## src/rtl/remap_pixel_fetch.sv

```systemverilog
// Remapped-coordinate pixel fetch: bounds check, linear frame-buffer read,
// latency realignment and AXI-Stream output with line/frame markers.
module remap_pixel_fetch #(
  parameter int IMG_W      = 1080,
  parameter int IMG_H      = 960,
  parameter int ADDR_W     = 20,
  parameter int PIX_W      = 12,
  parameter int RD_LAT     = 2,
  parameter int FIFO_DEPTH = 8,
  parameter int FILL       = 0
) (
  input  logic              clk,
  input  logic              reset,
  input  logic [11:0]       x_in,
  input  logic [11:0]       y_in,
  input  logic              addr_vld,
  output logic              mem_ready,
  output logic [ADDR_W-1:0] bram_addr,
  output logic              bram_en,
  input  logic [PIX_W-1:0]  bram_dout,
  output logic [PIX_W-1:0]  m_tdata,
  output logic              m_tvalid,
  input  logic              m_tready,
  output logic              m_tlast,
  output logic              m_tuser,
  output logic              overflow_err
);

  localparam int PTR_W = (FIFO_DEPTH > 1) ? $clog2(FIFO_DEPTH) : 1;
  localparam int CNT_W = $clog2(FIFO_DEPTH) + 1;
  localparam int COL_W = (IMG_W > 1) ? $clog2(IMG_W) : 1;
  localparam int ROW_W = (IMG_H > 1) ? $clog2(IMG_H) : 1;
  localparam logic [PIX_W-1:0] FILL_PIX = PIX_W'(FILL);

  logic [CNT_W-1:0]  credit;
  logic              accept;
  logic              handshake;
  logic              in_range;
  logic [ADDR_W-1:0] lin_addr;
  logic              a_vld;
  logic              a_oob;
  logic [RD_LAT-1:0] sr_vld;
  logic [RD_LAT-1:0] sr_oob;
  logic              fifo_wr;
  logic [PIX_W-1:0]  fifo_wdata;
  logic [PIX_W-1:0]  fifo_mem [FIFO_DEPTH];
  logic [PTR_W-1:0]  wr_ptr;
  logic [PTR_W-1:0]  rd_ptr;
  logic [CNT_W-1:0]  fifo_cnt;
  logic [COL_W-1:0]  col;
  logic [ROW_W-1:0]  row;

  // Credits cover both in-flight reads and FIFO entries, so the FIFO cannot overflow.
  assign mem_ready = !reset && (credit < CNT_W'(FIFO_DEPTH));
  assign accept    = addr_vld && mem_ready;
  assign in_range  = (32'(x_in) < 32'(IMG_W)) && (32'(y_in) < 32'(IMG_H));
  // Modular arithmetic: computing at ADDR_W gives the same low bits as full width.
  assign lin_addr  = ADDR_W'(y_in) * ADDR_W'(IMG_W) + ADDR_W'(x_in);

  always_ff @(posedge clk) begin
    if (reset) begin
      bram_en      <= 1'b0;
      bram_addr    <= '0;
      a_vld        <= 1'b0;
      a_oob        <= 1'b0;
      overflow_err <= 1'b0;
      credit       <= '0;
    end else begin
      bram_en <= accept && in_range;
      if (accept && in_range)
        bram_addr <= lin_addr;
      a_vld <= accept;
      a_oob <= !in_range;
      if (addr_vld && !mem_ready)
        overflow_err <= 1'b1;
      case ({accept, handshake})
        2'b10:   credit <= credit + CNT_W'(1);
        2'b01:   credit <= credit - CNT_W'(1);
        default: ;
      endcase
    end
  end

  // Request flags ride alongside the BRAM read so they exit with bram_dout.
  always_ff @(posedge clk) begin
    if (reset) begin
      sr_vld <= '0;
      sr_oob <= '0;
    end else begin
      sr_vld[0] <= a_vld;
      sr_oob[0] <= a_oob;
      for (int i = 1; i < RD_LAT; i++) begin
        sr_vld[i] <= sr_vld[i-1];
        sr_oob[i] <= sr_oob[i-1];
      end
    end
  end

  assign fifo_wr    = sr_vld[RD_LAT-1];
  assign fifo_wdata = sr_oob[RD_LAT-1] ? FILL_PIX : bram_dout;

  always_ff @(posedge clk) begin
    if (fifo_wr)
      fifo_mem[wr_ptr] <= fifo_wdata;
  end

  always_ff @(posedge clk) begin
    if (reset) begin
      wr_ptr   <= '0;
      rd_ptr   <= '0;
      fifo_cnt <= '0;
    end else begin
      if (fifo_wr)
        wr_ptr <= wr_ptr + PTR_W'(1);
      if (handshake)
        rd_ptr <= rd_ptr + PTR_W'(1);
      case ({fifo_wr, handshake})
        2'b10:   fifo_cnt <= fifo_cnt + CNT_W'(1);
        2'b01:   fifo_cnt <= fifo_cnt - CNT_W'(1);
        default: ;
      endcase
    end
  end

  assign m_tvalid  = (fifo_cnt != '0);
  assign handshake = m_tvalid && m_tready;
  assign m_tdata   = m_tvalid ? fifo_mem[rd_ptr] : '0;
  assign m_tlast   = m_tvalid && (col == COL_W'(IMG_W - 1));
  assign m_tuser   = m_tvalid && (col == '0) && (row == '0);

  always_ff @(posedge clk) begin
    if (reset) begin
      col <= '0;
      row <= '0;
    end else if (handshake) begin
      if (col == COL_W'(IMG_W - 1)) begin
        col <= '0;
        row <= (row == ROW_W'(IMG_H - 1)) ? '0 : row + ROW_W'(1);
      end else begin
        col <= col + COL_W'(1);
      end
    end
  end

endmodule

```

## config.mk

```make
export PLATFORM = asap7
export DESIGN_NAME = remap_pixel_fetch
export DESIGN_NICKNAME = d
export VERILOG_FILES = /design/src/rtl/remap_pixel_fetch.sv
export SDC_FILE = /design/constraint.sdc
export NUM_CORES = 1
export LEC_CHECK = 0
export ABC_AREA = 1
export CAP_MARGIN = 10
export CORE_MARGIN = 1
export CORE_UTILIZATION = 30
export CORNER = BC
export DETAILED_ROUTE_END_ITERATION = 8
export DONT_BUFFER_PORTS = 1
export HOLD_SLACK_MARGIN = 15.0
export PLACE_DENSITY_LB_ADDON = 0.05
export RECOVER_POWER = 50
export SLEW_MARGIN = 15
export SYNTH_ARGS = -nofsm -noshare
export SYNTH_HDL_FRONTEND = slang
export SYNTH_SLANG_ARGS = --single-unit
```

## constraint.sdc

```tcl
# times in ps, capacitances in fF
create_clock -name clk -period 800 [get_ports clk]
set_input_delay 160 -clock clk [delete_from_list [all_inputs] [get_ports clk]]
set_output_delay 160 -clock clk [all_outputs]
set_load 2 [all_outputs]
```

**Word-level counts from Yosys, hierarchy flattened**

Memory sizes are Yosys's and may differ from the RTL's. A register that Yosys moved wholly into a read port is not among the register bits.
Index checks and enable logic that the tools add are counted.

- $add $sub $neg: 9
- Multipliers: 1
- $lt $le $gt $ge: 3
- Equality and inequality tests: 6
- Multiplexer cells: 10
- Reduce and logical (&&, ||, !) cells: 18

Operator list:

| operator | count |
|---|---|
| 12-bit 2-to-1 mux | 2 |
| 20-bit by 12-bit adder with 20-bit output | 1 |
| 12-bit by 8-bit multiplier with 17-bit output, second input constant | 1 |
| 4-bit one-hot mux with 2 select lines | 2 |
| 12-bit by 10-bit < comparator with 1-bit output, second input constant | 1 |
| 12-bit by 11-bit < comparator with 1-bit output, second input constant | 1 |
| 11-bit by 1-bit adder with 11-bit output, second input constant | 1 |
| 11-bit equality test, second input constant | 1 |
| 11-bit logical NOT | 1 |
| 11-bit 2-to-1 mux | 1 |
| 10-bit by 1-bit adder with 10-bit output, second input constant | 1 |
| 10-bit equality test, second input constant | 1 |
| 10-bit logical NOT | 1 |
| 10-bit 2-to-1 mux | 1 |
| 1-bit logical AND | 9 |
| 4-bit by 1-bit adder with 4-bit output, second input constant | 2 |
| 4-bit by 1-bit subtractor with 4-bit output, second input constant | 2 |
| 3-bit by 1-bit adder with 3-bit output, second input constant | 2 |
| 3-bit 2-to-1 mux | 2 |
| 2-bit by 1-bit equality test with 1-bit output, second input constant | 2 |
| 2-bit equality test, second input constant | 2 |
| 4-bit < comparator, second input constant | 1 |
| 2-bit nonzero test | 2 |
| 4-bit nonzero test | 1 |
| 3 further kinds | 6 |

- Register bits: 63
- Memory bits (writable): 96
- Output and inout port bits: 38
- Memories kept: 1

Memory list:

| memory | words | bits a word | rd ports | clocked after memory_dff | wr ports | RTL line | RTL |
|---|---|---|---|---|---|---|---|
| fifo_mem | 8 | 12 | 1 | 1 | 1 | 46 | `logic [PIX_W-1:0] fifo_mem [FIFO_DEPTH];` |

**Depth between registers and ports, before layout**

Gate-level depths: netlist of run 1.

- Word-level depth: 5
- Gate-level depth with buffers: 21

**Least setup slack after synthesis of run 1**

No wires, ideal clock.

- Path type: input port to flip-flop
- Start: input port y_in[5]
- End: register bram_addr[19]
- Setup time: 15.4 ps
- Data arrival time: 558.6 ps
- Required time: 784.6 ps
- Path slack: 226.1 ps
- Stages: 21
- Buffers on the path: 1
- Path through: BUFx2 > XOR2x2 > FAx1 > INVx1 > OAI21x1 > INVx1 > OAI21x1 > AOI21x1 > AOI21x1 > NAND2x1 > FAx1 > OA211x2 > AO21x1 > MAJx2 > OAI21x1 > NAND2x1 > OA22x2 > XOR2x2 > INVx1 > AOI21x1 > AOI21x1

- Longest elaborated chain between the ends: 3
- Elaborated cells between the ends (all ways): 5
- Those cells by class: 1 x add/sub; 1 x mul; 1 x order compare; 2 x reduce/logical

RTL lines:

| element | RTL line | RTL |
|---|---|---|
| start: declaration | 15 | `input logic [11:0] y_in,` |
| parallel branches: the longest is 3 deep, another holds 20-bit by 12-bit adder with 20-bit output | -- |  |
| end signal: assignment | 71 | `bram_addr <= lin_addr;` |
| end: declaration | 18 | `output logic [ADDR_W-1:0] bram_addr,` |

Parallel ways; which one is timed is not known.
A chain may end at the register's enable or synchronous reset.

==> results.json, run 1 <==
{
  "status": "completed",
  "grtUsageTotal_pct": 7.389,
  "numPortBuffers": 0,
  "fin_crit_sh_pct": 65.75,
  "cp.required_ps": 640,
  "crit_path_top_delay_cell": "INVx1",
  "drt_first_pass_iters": 3,
  "vias_per_cell": 6.790,
  "path_max_fanout": 25,
  "r2r_slack_ps": 442,
  "cts_max_level": 4,
  "antenna_left": 0,
  "relSlewSlack_pct": 22.33,
  "rsz0062_at_grt": "no",
  "yosysWarnings": 1,
  "fillCellCount": 2261,
  "timing.rr.start": "fifo_cnt[2]",
  "grt_pass1_wl_um": 5087,
  "clockRootBuffer": "BUFx8",
  "power_leakage_nw": 97.40,
  "cts_sinks": 162,
  "synth_seq_cells": 162,
  "endpoint_kind": "output port",
  "die_h_um": 23.64,
  "place_ws_ps": 228.9,
  "cp.arrival_ps": 366,
  "power_per_cell_area_nw_per_um2": 8315,
  "syn_avg_cell_area_sq_um": 0.1151,
  "tritoncts": "done",
  "tns_ps": 0,
  "syn_nets": 1284,
  "maxCapViolations": 0,
  "clock_skew_ps": 6.063,
  "die_x_um": 23.64,
  "clk_latency_ps": 62,
  "max_stage_delay_ps": 107,
  "place_congestion": 0.5312,
  "post_cts_resized": 0,
  "finalHoldViolations": 0,
  "grt_max_degree": 86,
  "syn_to_final_growth_pct": 4.941,
  "die_area_sq_um": 558.7,
  "rows": 79,
  "clock_path_buffers": 2,
  "first_global_vias": 9009,
  "ir_drop_mv": 3.094,
  "hp-start": "a_vld",
  "dpl.hpwl_um": 2266,
  "min-delay-path-class": "reg -> reg",
  "pin_count": 78,
  "num_vias": 9132,
  "worst_slack_ps": 274.0,
  "cp_top_family": "buffers and inverters",
  "clock.fmax_mhz": 1901,
  "netlist_area_sq_um": 140.4,
  "setup_viol": 0,
  "clk_pin_slew_ps": 10,
  "start_util_pct": 30.48,
  "grt-ovfl-total": 0,
  "synth_cells": 1220,
  "drc": 0,
  "fin_nets": 1238,
  "wirelength_um": 3318,
  "cp_cell_sequence": "INVx1, AO21x1, AO21x1, AO21x1, AOI21x1",
  "yosysSeqAreaShare_pct": 33.63,
  "p_total_mw": 1.226,
  "wl_per_cell_um": 2.467,
  "synth_cell_types": 34,
  "drive_above_1_share_pct": 15.84,
  "cts_setup_buffers": 0,
  "hold_buffers": 0,
  "startpoint_type": "flop",
  "slew_violations": 0,
  "cts_buffers": 17,
  "num_antenna_cells": 0,
  "tightest_slew_ps": 248.5,
  "period_minus_slack_ps": 526.0,
  "critPathKind": "reg -> out",
  "coreArea_sq_um": 460.7,
  "drt_iter0_drc": 151,
  "crit_buf_inv": 1,
  "path_common_cell": "AO21x1"
}
## area by class of cell
class	instances	area, sq um	share of cell area [%]
sequential	162	47.24	32.05
tap	158	4.607	3.126
clock inverter	5	0.3937	0.2671
clock buffer	27	6.984	4.738
inverter	236	10.41	7.063
timing repair buffer	3	0.2479	0.1682
multi-input combinational	754	77.51	52.59
## placed cells by master (no fill, tap or decap), types with 4 or more instances in the layout
cell type  instances
MAJx2              4
NOR3x1             5
OA211x2            5
NAND2x1           52
NOR2x1            52
AO21x1           242
OAI21x1           36
INVx2              4
AND4x1             7
FAx1              24
OA21x2            39
XOR2x2            38
DFFHQNx1         162
AND3x1           123
NAND3x1            8
XNOR2x2            9
INVx1            231
AND5x1             5
BUFx16f           16
AOI21x1           46
AND2x2            42
BUFx4f             6
INVx3              5
OR2x2              5
## synth_stat cells
cell type,n,share of area (%)
AO21x1,242,15
INVx1,231,7.2
DFFHQNx1,162,34
AND3x1,123,7.7
BUFx2,63,3.3
NAND2x1,52,3.2
NOR2x1,52,3.2
AOI21x1,46,3.8
AND2x2,42,2.6
OA21x2,39,2.8
XOR2x2,38,4.3
OAI21x1,36,3.0
FAx1,24,3.5
XNOR2x2,9,1.0
NAND3x1,8,0.91
AND4x1,7,0.51
AND5x1,5,0.42
NOR3x1,5,0.57
OA211x2,5,0.42
OR2x2,5,0.31
BUFx6f,4,0.42
INVx2,4,0.17
MAJx2,4,0.37
NAND2x2,2,0.21
OA22x2,2,0.21
XNOR2x1,2,0.25
AO22x1,1,0.093
AOI211x1,1,0.12
BUFx4f,1,0.083
INVx3,1,0.052
NAND3x2,1,0.21
NOR2x2,1,0.10
OR4x1,1,0.073
OR5x1,1,0.083
## power by group
group	switching, mW	leakage (nW)	internal, mW
Sequential	0.0212	26.6	0.355
Clock	0.138	7.13	0.247
Combinational	0.257	63.7	0.208
## final timing paths
check	depth (start not counted)	endpoint
max	5	m_tdata[4]
min	1	sr_vld[0]
min reg2reg	1	sr_vld[0]
max reg2reg	10	credit[3]
## routing by layer
| layer | up-vias | track usage [%] | wire, um |
|---|---|---|---|
| M7 | - | 0 | 0 |
| M6 | 0 | 0 | 0 |
| M5 | 0 | 1.315 | 49 |
| M4 | 56 | 3.016 | 217 |
| M3 | 256 | 14.76 | 1605 |
| M2 | 5041 | 16.89 | 1445 |
| M1 | 3779 | - | - |
## kinds of logic after synthesis
family | Yosys count | synth area share [%]
DFF | 162 | 33.63
buffers and inverters | 304 | 11.18
and+or+nand+nor | 305 | 20.15
AOI/OAI and AO/OA | 372 | 25.56
xor gates and xnor gates | 49 | 5.616
adders and majority gates | 28 | 3.862
## flip-flops by register name, summed over array words and instances, names as in the netlist, named ones only
register and cells:
a_oob 1, a_vld 1, bram_addr 20, bram_en 1
col 11, credit 4, fifo_cnt 4, fifo_mem 96
overflow_err 1, rd_ptr 3, row 10, sr_oob 2
sr_vld 2, wr_ptr 3
## worst reg2reg max path: cells and delay by family (launching register included)
family	cells	stage delay [ps]
simple gates	3	185
compound gates	3	56
flops	1	48
fa+ha+maj	2	39
buf+inv	2	24
## through the flow
step / hold WS (ps) / utilization [%] / cells / area, sq um
final: 30.33 / 31.99 / 1345 / 147.4
after global routing: 31.58 / 31.99 / 1345 / 147.4
after CTS: 31.56 / 32.00 / 1345 / 147.4
after detailed placement: 33.08 / 30.40 / 1313 / 140.0
after global placement: 33.02 / 30.40 / 1313 / 140.0
after floorplan: 32.84 / - / 1220 / 140.4
Note: power is estimated with default switching activity, not from simulation.
==> run 2: changes to the inputs <==
ABC_AREA = 0   (was 1)
clock period = 540 ps   (was 800 ps; I/O delays follow)
==> results.json, run 2 <==
{
  "pwr-share-seq_pct": 29.9,
  "yosysSeqAreaShare_pct": 34.37,
  "dp_cells": 1198,
  "path_max_fanout": 13,
  "synth_common_cells": "DFFHQNx1 (162), INVx1 (131), AO21x1 (109)",
  "syn_avg_cell_area_sq_um": 0.1243,
  "die_x_um": 23.40,
  "syn_nets": 1170,
  "dpl.hpwl_um": 2062,
  "drt_iter0_drc": 195,
  "power_per_cell_area_nw_per_um2": 12830,
  "place_congestion": 0.5263,
  "yosys.area.top_type_share_pct": 34.37,
  "p_int_mw": 1.290,
  "clk_pin_slew_ps": 11,
  "netlist_top_cells_area": "DFFHQNx1 (34%), AO21x1 (6.9%), OA211x2 (6.2%), NAND2x1 (5.9%), NOR2x1 (5.9%)",
  "wirelength_um": 3063,
  "relSlewSlack_pct": 38.96,
  "grt_max_degree": 50,
  "wl_per_cell_um": 2.490,
  "utilization_pct": 32.46,
  "grt-ovfl-total": 0,
  "slew_violations": 0,
  "critPathKind": "in -> reg",
  "synth_seq_cells": 162,
  "clk_latency_ps": 62,
  "top_regs": "fifo_mem x96, bram_addr x20, col x11",
  "coreArea_sq_um": 449.2,
  "num_vias": 8620,
  "synth_top_cell_by_area": "DFFHQNx1",
  "grtUsageTotal_pct": 6.877,
  "fin_nets": 1125,
  "crit_buf_inv": 4,
  "drive_above_1_share_pct": 28.21,
  "path_common_cell": "MAJx2",
  "hold_buffers": 0,
  "startpoint_type": "input pin",
  "netlist_area_sq_um": 137.4,
  "cts_setup_buffers": 0,
  "pin_count": 78,
  "min-delay-path-class": "reg -> reg",
  "tightest_slew_ps": 195.3,
  "rsz0062_at_grt": "no",
  "finalHoldViolations": 0,
  "instances_no_fill": 1230,
  "power_leakage_nw": 101.1,
  "cp_cell_sequence": "INVx1, FAx1, BUFx3, AND3x1, AO221x1, AOI22x1, AOI211x1, OR2x2, MAJx2, FAx1, MAJx2, MAJx2, MAJx2, MAJx2, INVx1, AO32x1, XOR2x2, INVx1, AND4x1, AO221x2",
  "largest-register": "fifo_mem",
  "synth-main-ff-cell": "DFFHQNx1",
  "first_global_vias": 7868,
  "antenna_left": 0,
  "ir_drop_mv": 5.285,
  "synth_cell_types": 39,
  "numPortBuffers": 0,
  "drc": 0,
  "synth_cells": 1106,
  "status": "completed",
  "final_cell_mix": "DFFHQNx1 (161), INVx1 (131), AO21x1 (109)",
  "cp_top_family": "adder cells",
  "maxCapViolations": 0,
  "drt_first_pass_iters": 4,
  "final_common_cell": "DFFHQNx1",
  "clock_skew_ps": 5.187,
  "crit_path_top_delay_cell": "AO221x1",
  "period_minus_slack_ps": 462.6,
  "endpoint_kind": "flop",
  "switching_share_pct": 31.00,
  "cp.arrival_ps": 511,
  "tritoncts": "done",
  "tns_ps": 0,
  "max_stage_delay_ps": 34,
  "grt_pass1_wl_um": 4617,
  "ys_async_sr_fraction_pct": 0,
  "syn_to_final_growth_pct": 6.090,
  "vias_per_cell": 7.008,
  "start_util_pct": 30.59,
  "cts_sinks": 162,
  "p_clk_share_pct": 34.2,
  "die_area_sq_um": 547.7,
  "p_sw_mw": 0.5798,
  "yosysWarnings": 1,
  "rows": 78,
  "post_cts_resized": 0,
  "yosys.cell_count.top_type": "DFFHQNx1",
  "num_antenna_cells": 0,
  "clock.fmax_mhz": 2161,
  "fin_crit_sh_pct": 85.68,
  "cts_buffers": 17,
  "cts_max_level": 4,
  "p_comb_share_pct": 35.9,
  "clockRootBuffer": "BUFx8",
  "die_h_um": 23.40,
  "cp.required_ps": 588,
  "largest_reg_flops": 96,
  "setup_viol": 0,
  "clock_path_buffers": 2
}
[run 2: changes by cell type after synthesis, moves of 38 or more]
cell     change
AND3x1      -76
AO21x1     -133
AOI21x1     -38
INVx1      -100
NAND2x1     +41
NOR2x1      +41
OA211x2     +68
OR3x1       +50
[run 2: cells by family after synthesis]
| family | Yosys count | synth area share, % |
|---|---|---|
| XOR/XNOR | 70 | 8.201 |
| adder cells (fa/ha/maj) | 36 | 4.710 |
| buffers and inverters | 205 | 8.222 |
| AO/OA/AOI/OAI | 259 | 20.11 |
| AND/OR/NAND/NOR | 374 | 24.38 |
| flip-flops | 162 | 34.37 |
[run 2: worst register-to-register path, delay by kind of cell, from the launching register on]
family | cells | stage delay (ps)
fa+ha+maj | 2 | 53
flops | 1 | 41
simple gates | 6 | 227
buf+inv | 2 | 28
[run 2: power groups by stage]
stage | combinational, mW | clock (mW) | sequential (mW)
after floorplan | 0.643 | 0 | 0.558
after global placement | 0.683 | 0 | 0.574
after detailed placement | 0.682 | 0 | 0.573
after CTS | 0.683 | 0.652 | 0.560
after global routing | 0.711 | 0.671 | 0.562
final | 0.671 | 0.640 | 0.560
[run 2: per-layer routing]
layer | up-vias | wire length, um | track usage (%)
M5 | 0 | 106 | 2.542
M3 | 267 | 1411 | 12.89
M7 | - | 0 | 0
M2 | 4775 | 1317 | 15.32
M1 | 3513 | - | -
M4 | 65 | 228 | 3.096
M6 | 0 | 0 | 0
[run 2: area by class of cell]
cell class / count / area (sq um)
fill: 2140 / 303.4
multi-input combinational: 739 / 78.89
sequential: 162 / 47.25
clock buffer: 27 / 7.859
inverter: 132 / 5.788
tap: 156 / 4.549
timing repair buffer: 9 / 0.7582
clock inverter: 5 / 0.6998
[run 2: stage by stage]
| step | area (sq um) | hold WS [ps] | total power, mW | worst slack, ps |
|---|---|---|---|---|
| floorplan | 137.5 | 32.84 | 1.201 | 2.491 |
| global placement | 137.3 | 32.64 | 1.257 | 16.86 |
| detailed placement | 137.3 | 32.71 | 1.256 | 13.50 |
| CTS | 145.8 | 33.15 | 1.895 | 80.06 |
| global route | 145.8 | 32.90 | 1.944 | 62.88 |
| finish | 145.8 | 31.46 | 1.870 | 77.35 |
[run 2: final timing paths]
check	cells past startpoint	startpoint	endpoint	slack, ps
max	20	y_in[5]	bram_addr[19]	77
min	1	sr_vld[0]	sr_vld[1]	31
max reg2reg	10	fifo_cnt[1]	credit[3]	186
min reg2reg	1	sr_vld[0]	sr_vld[1]	31
==> run 3: changes to the inputs <==
PLACE_DENSITY_LB_ADDON = 0.08   (was 0.05)
SLEW_MARGIN = unset   (was 15)
==> results.json, run 3 (synthesis results as in run 2) <==
{
  "rows": 78,
  "tightest_slew_ps": 185.9,
  "ir_drop_mv": 4.333,
  "cts_buffers": 17,
  "fin_crit_sh_pct": 89.85,
  "clockRootBuffer": "BUFx8",
  "first_global_vias": 7961,
  "r2r_end": "col[10]",
  "coreArea_sq_um": 449.2,
  "p_sw_mw": 0.5696,
  "hp-start": "a_vld",
  "hold_path_end": "sr_vld[0]",
  "startpoint": "y_in[4]",
  "finalHoldViolations": 0,
  "switching_share_pct": 30.73,
  "path_common_cell": "MAJx2",
  "path_max_fanout": 19,
  "cp.required_ps": 585,
  "largest-register": "fifo_mem",
  "worstRegToRegCells": 9,
  "drive_above_1_share_pct": 28.15,
  "status": "completed",
  "die_area_sq_um": 547.7,
  "slew_violations": 0,
  "syn_to_final_growth_pct": 5.708,
  "numPortBuffers": 0,
  "rsz0062_at_grt": "no",
  "power_per_cell_area_nw_per_um2": 12760,
  "num_vias": 8786,
  "cts_setup_buffers": 0,
  "critPathKind": "in -> reg",
  "p_int_mw": 1.284,
  "endpoint_kind": "flop",
  "fillCellCount": 2089,
  "clock.fmax_mhz": 2061,
  "vias_per_cell": 7.149,
  "min_delay_path_depth": 1,
  "startpoint_type": "input pin",
  "fin_nets": 1125,
  "regArea_sq_um": 47.25,
  "wl_per_cell_um": 2.451,
  "top_regs": "fifo_mem x96, bram_addr x20, col x11",
  "dr_wl_m3_um": 1404,
  "cp_cell_sequence": "INVx2, FAx1, AND3x1, AO221x1, AOI22x1, AOI211x1, OR2x2, MAJx2, FAx1, MAJx2, MAJx2, MAJx2, MAJx2, INVx1, AO32x1, XOR2x2, INVx1, AND4x1, AO221x2",
  "tritoncts": "done",
  "drt_iter0_drc": 211,
  "clock_skew_ps": 14.97,
  "cts_sinks": 162,
  "power_leakage_nw": 100.8,
  "dr_wl_m4_um": 228,
  "cp.arrival_ps": 530,
  "final_common_cell": "DFFHQNx1",
  "clock_path_buffers": 2,
  "crit_buf_inv": 3,
  "period_minus_slack_ps": 485.2,
  "timing.rr.start": "fifo_cnt[1]",
  "min-delay-path-class": "reg -> reg",
  "tns_ps": 0,
  "relSlewSlack_pct": 41.91,
  "grt_pass1_wl_um": 4542,
  "cts_max_level": 4,
  "drt_first_pass_iters": 3,
  "pin_count": 78,
  "multiInputGateArea_sq_um": 78.89,
  "maxCapViolations": 0,
  "place_congestion": 0.5302,
  "num_antenna_cells": 0,
  "max_stage_delay_ps": 65,
  "setup_viol": 0,
  "clk_latency_ps": 69,
  "antenna_left": 0,
  "hold_buffers": 0,
  "die_h_um": 23.40,
  "drc": 0,
  "grt-ovfl-total": 0,
  "p_clk_share_pct": 33.4,
  "crit_path_top_delay_cell": "FAx1",
  "grt_max_degree": 79,
  "final_cell_mix": "DFFHQNx1 (161), INVx1 (131), AO21x1 (109)",
  "grtUsageTotal_pct": 6.728,
  "dpl.hpwl_um": 2004,
  "r2r_slack_ps": 174,
  "start_util_pct": 30.59,
  "utilization_pct": 32.34,
  "pwr-share-seq_pct": 29.9,
  "cp_top_family": "adder cells",
  "largest_reg_flops": 96,
  "m2Wirelength_um": 1260,
  "wirelength_um": 3012,
  "p_comb_share_pct": 36.7,
  "clk_pin_slew_ps": 11,
  "post_cts_resized": 0,
  "die_x_um": 23.40
}
[run 3: worst max path at each step]
| stage | end | slack (ps) | cells past startpoint |
|---|---|---|---|
| after global placement | bram_addr[19] | 1 | 19 |
| after CTS | bram_addr[19] | 60 | 16 |
| final | bram_addr[19] | 55 | 19 |
| after global routing | bram_addr[19] | 44 | 16 |
| after floorplan | bram_addr[19] | 2 | 19 |
| after detailed placement | bram_addr[19] | -5 | 16 |
[run 3: power groups by stage]
stage	Clock, mW	Combinational (mW)	Sequential, mW
final	0.619	0.680	0.555
after global routing	0.643	0.719	0.558
after CTS	0.627	0.686	0.556
after detailed placement	0	0.685	0.568
after global placement	0	0.685	0.569
after floorplan	0	0.643	0.558
[run 3: routing by layer]
metal	GRT usage (%)	vias up	share of wire [%]
M3	12.82	331	47
M4	2.851	77	7.6
M6	0	0	0
M2	14.82	4867	42
M5	2.585	0	3.9
M7	0	-	0
M1	-	3511	-
[run 3: final cells by class]
type | instances | area share [%]
inverter | 132 | 3.984
sequential | 162 | 32.53
clock buffer | 28 | 5.319
clock inverter | 3 | 0.1807
tap | 156 | 3.131
multi-input combinational | 739 | 54.31
timing repair buffer | 9 | 0.5520
[run 3: per-stage QoR]
step | total power [mW] | cell area (sq um) | instances | hold slack (ps) | worst slack, ps
final | 1.853 | 145.3 | 1229 | 18.98 | 54.83
after global placement | 1.254 | 137.3 | 1198 | 32.59 | 1.033
after global routing | 1.919 | 145.3 | 1229 | 21.22 | 44.13
after floorplan | 1.201 | 137.5 | 1106 | 32.84 | 2.491
after detailed placement | 1.254 | 137.3 | 1198 | 32.77 | -5.117
after CTS | 1.869 | 145.3 | 1229 | 32.74 | 59.76
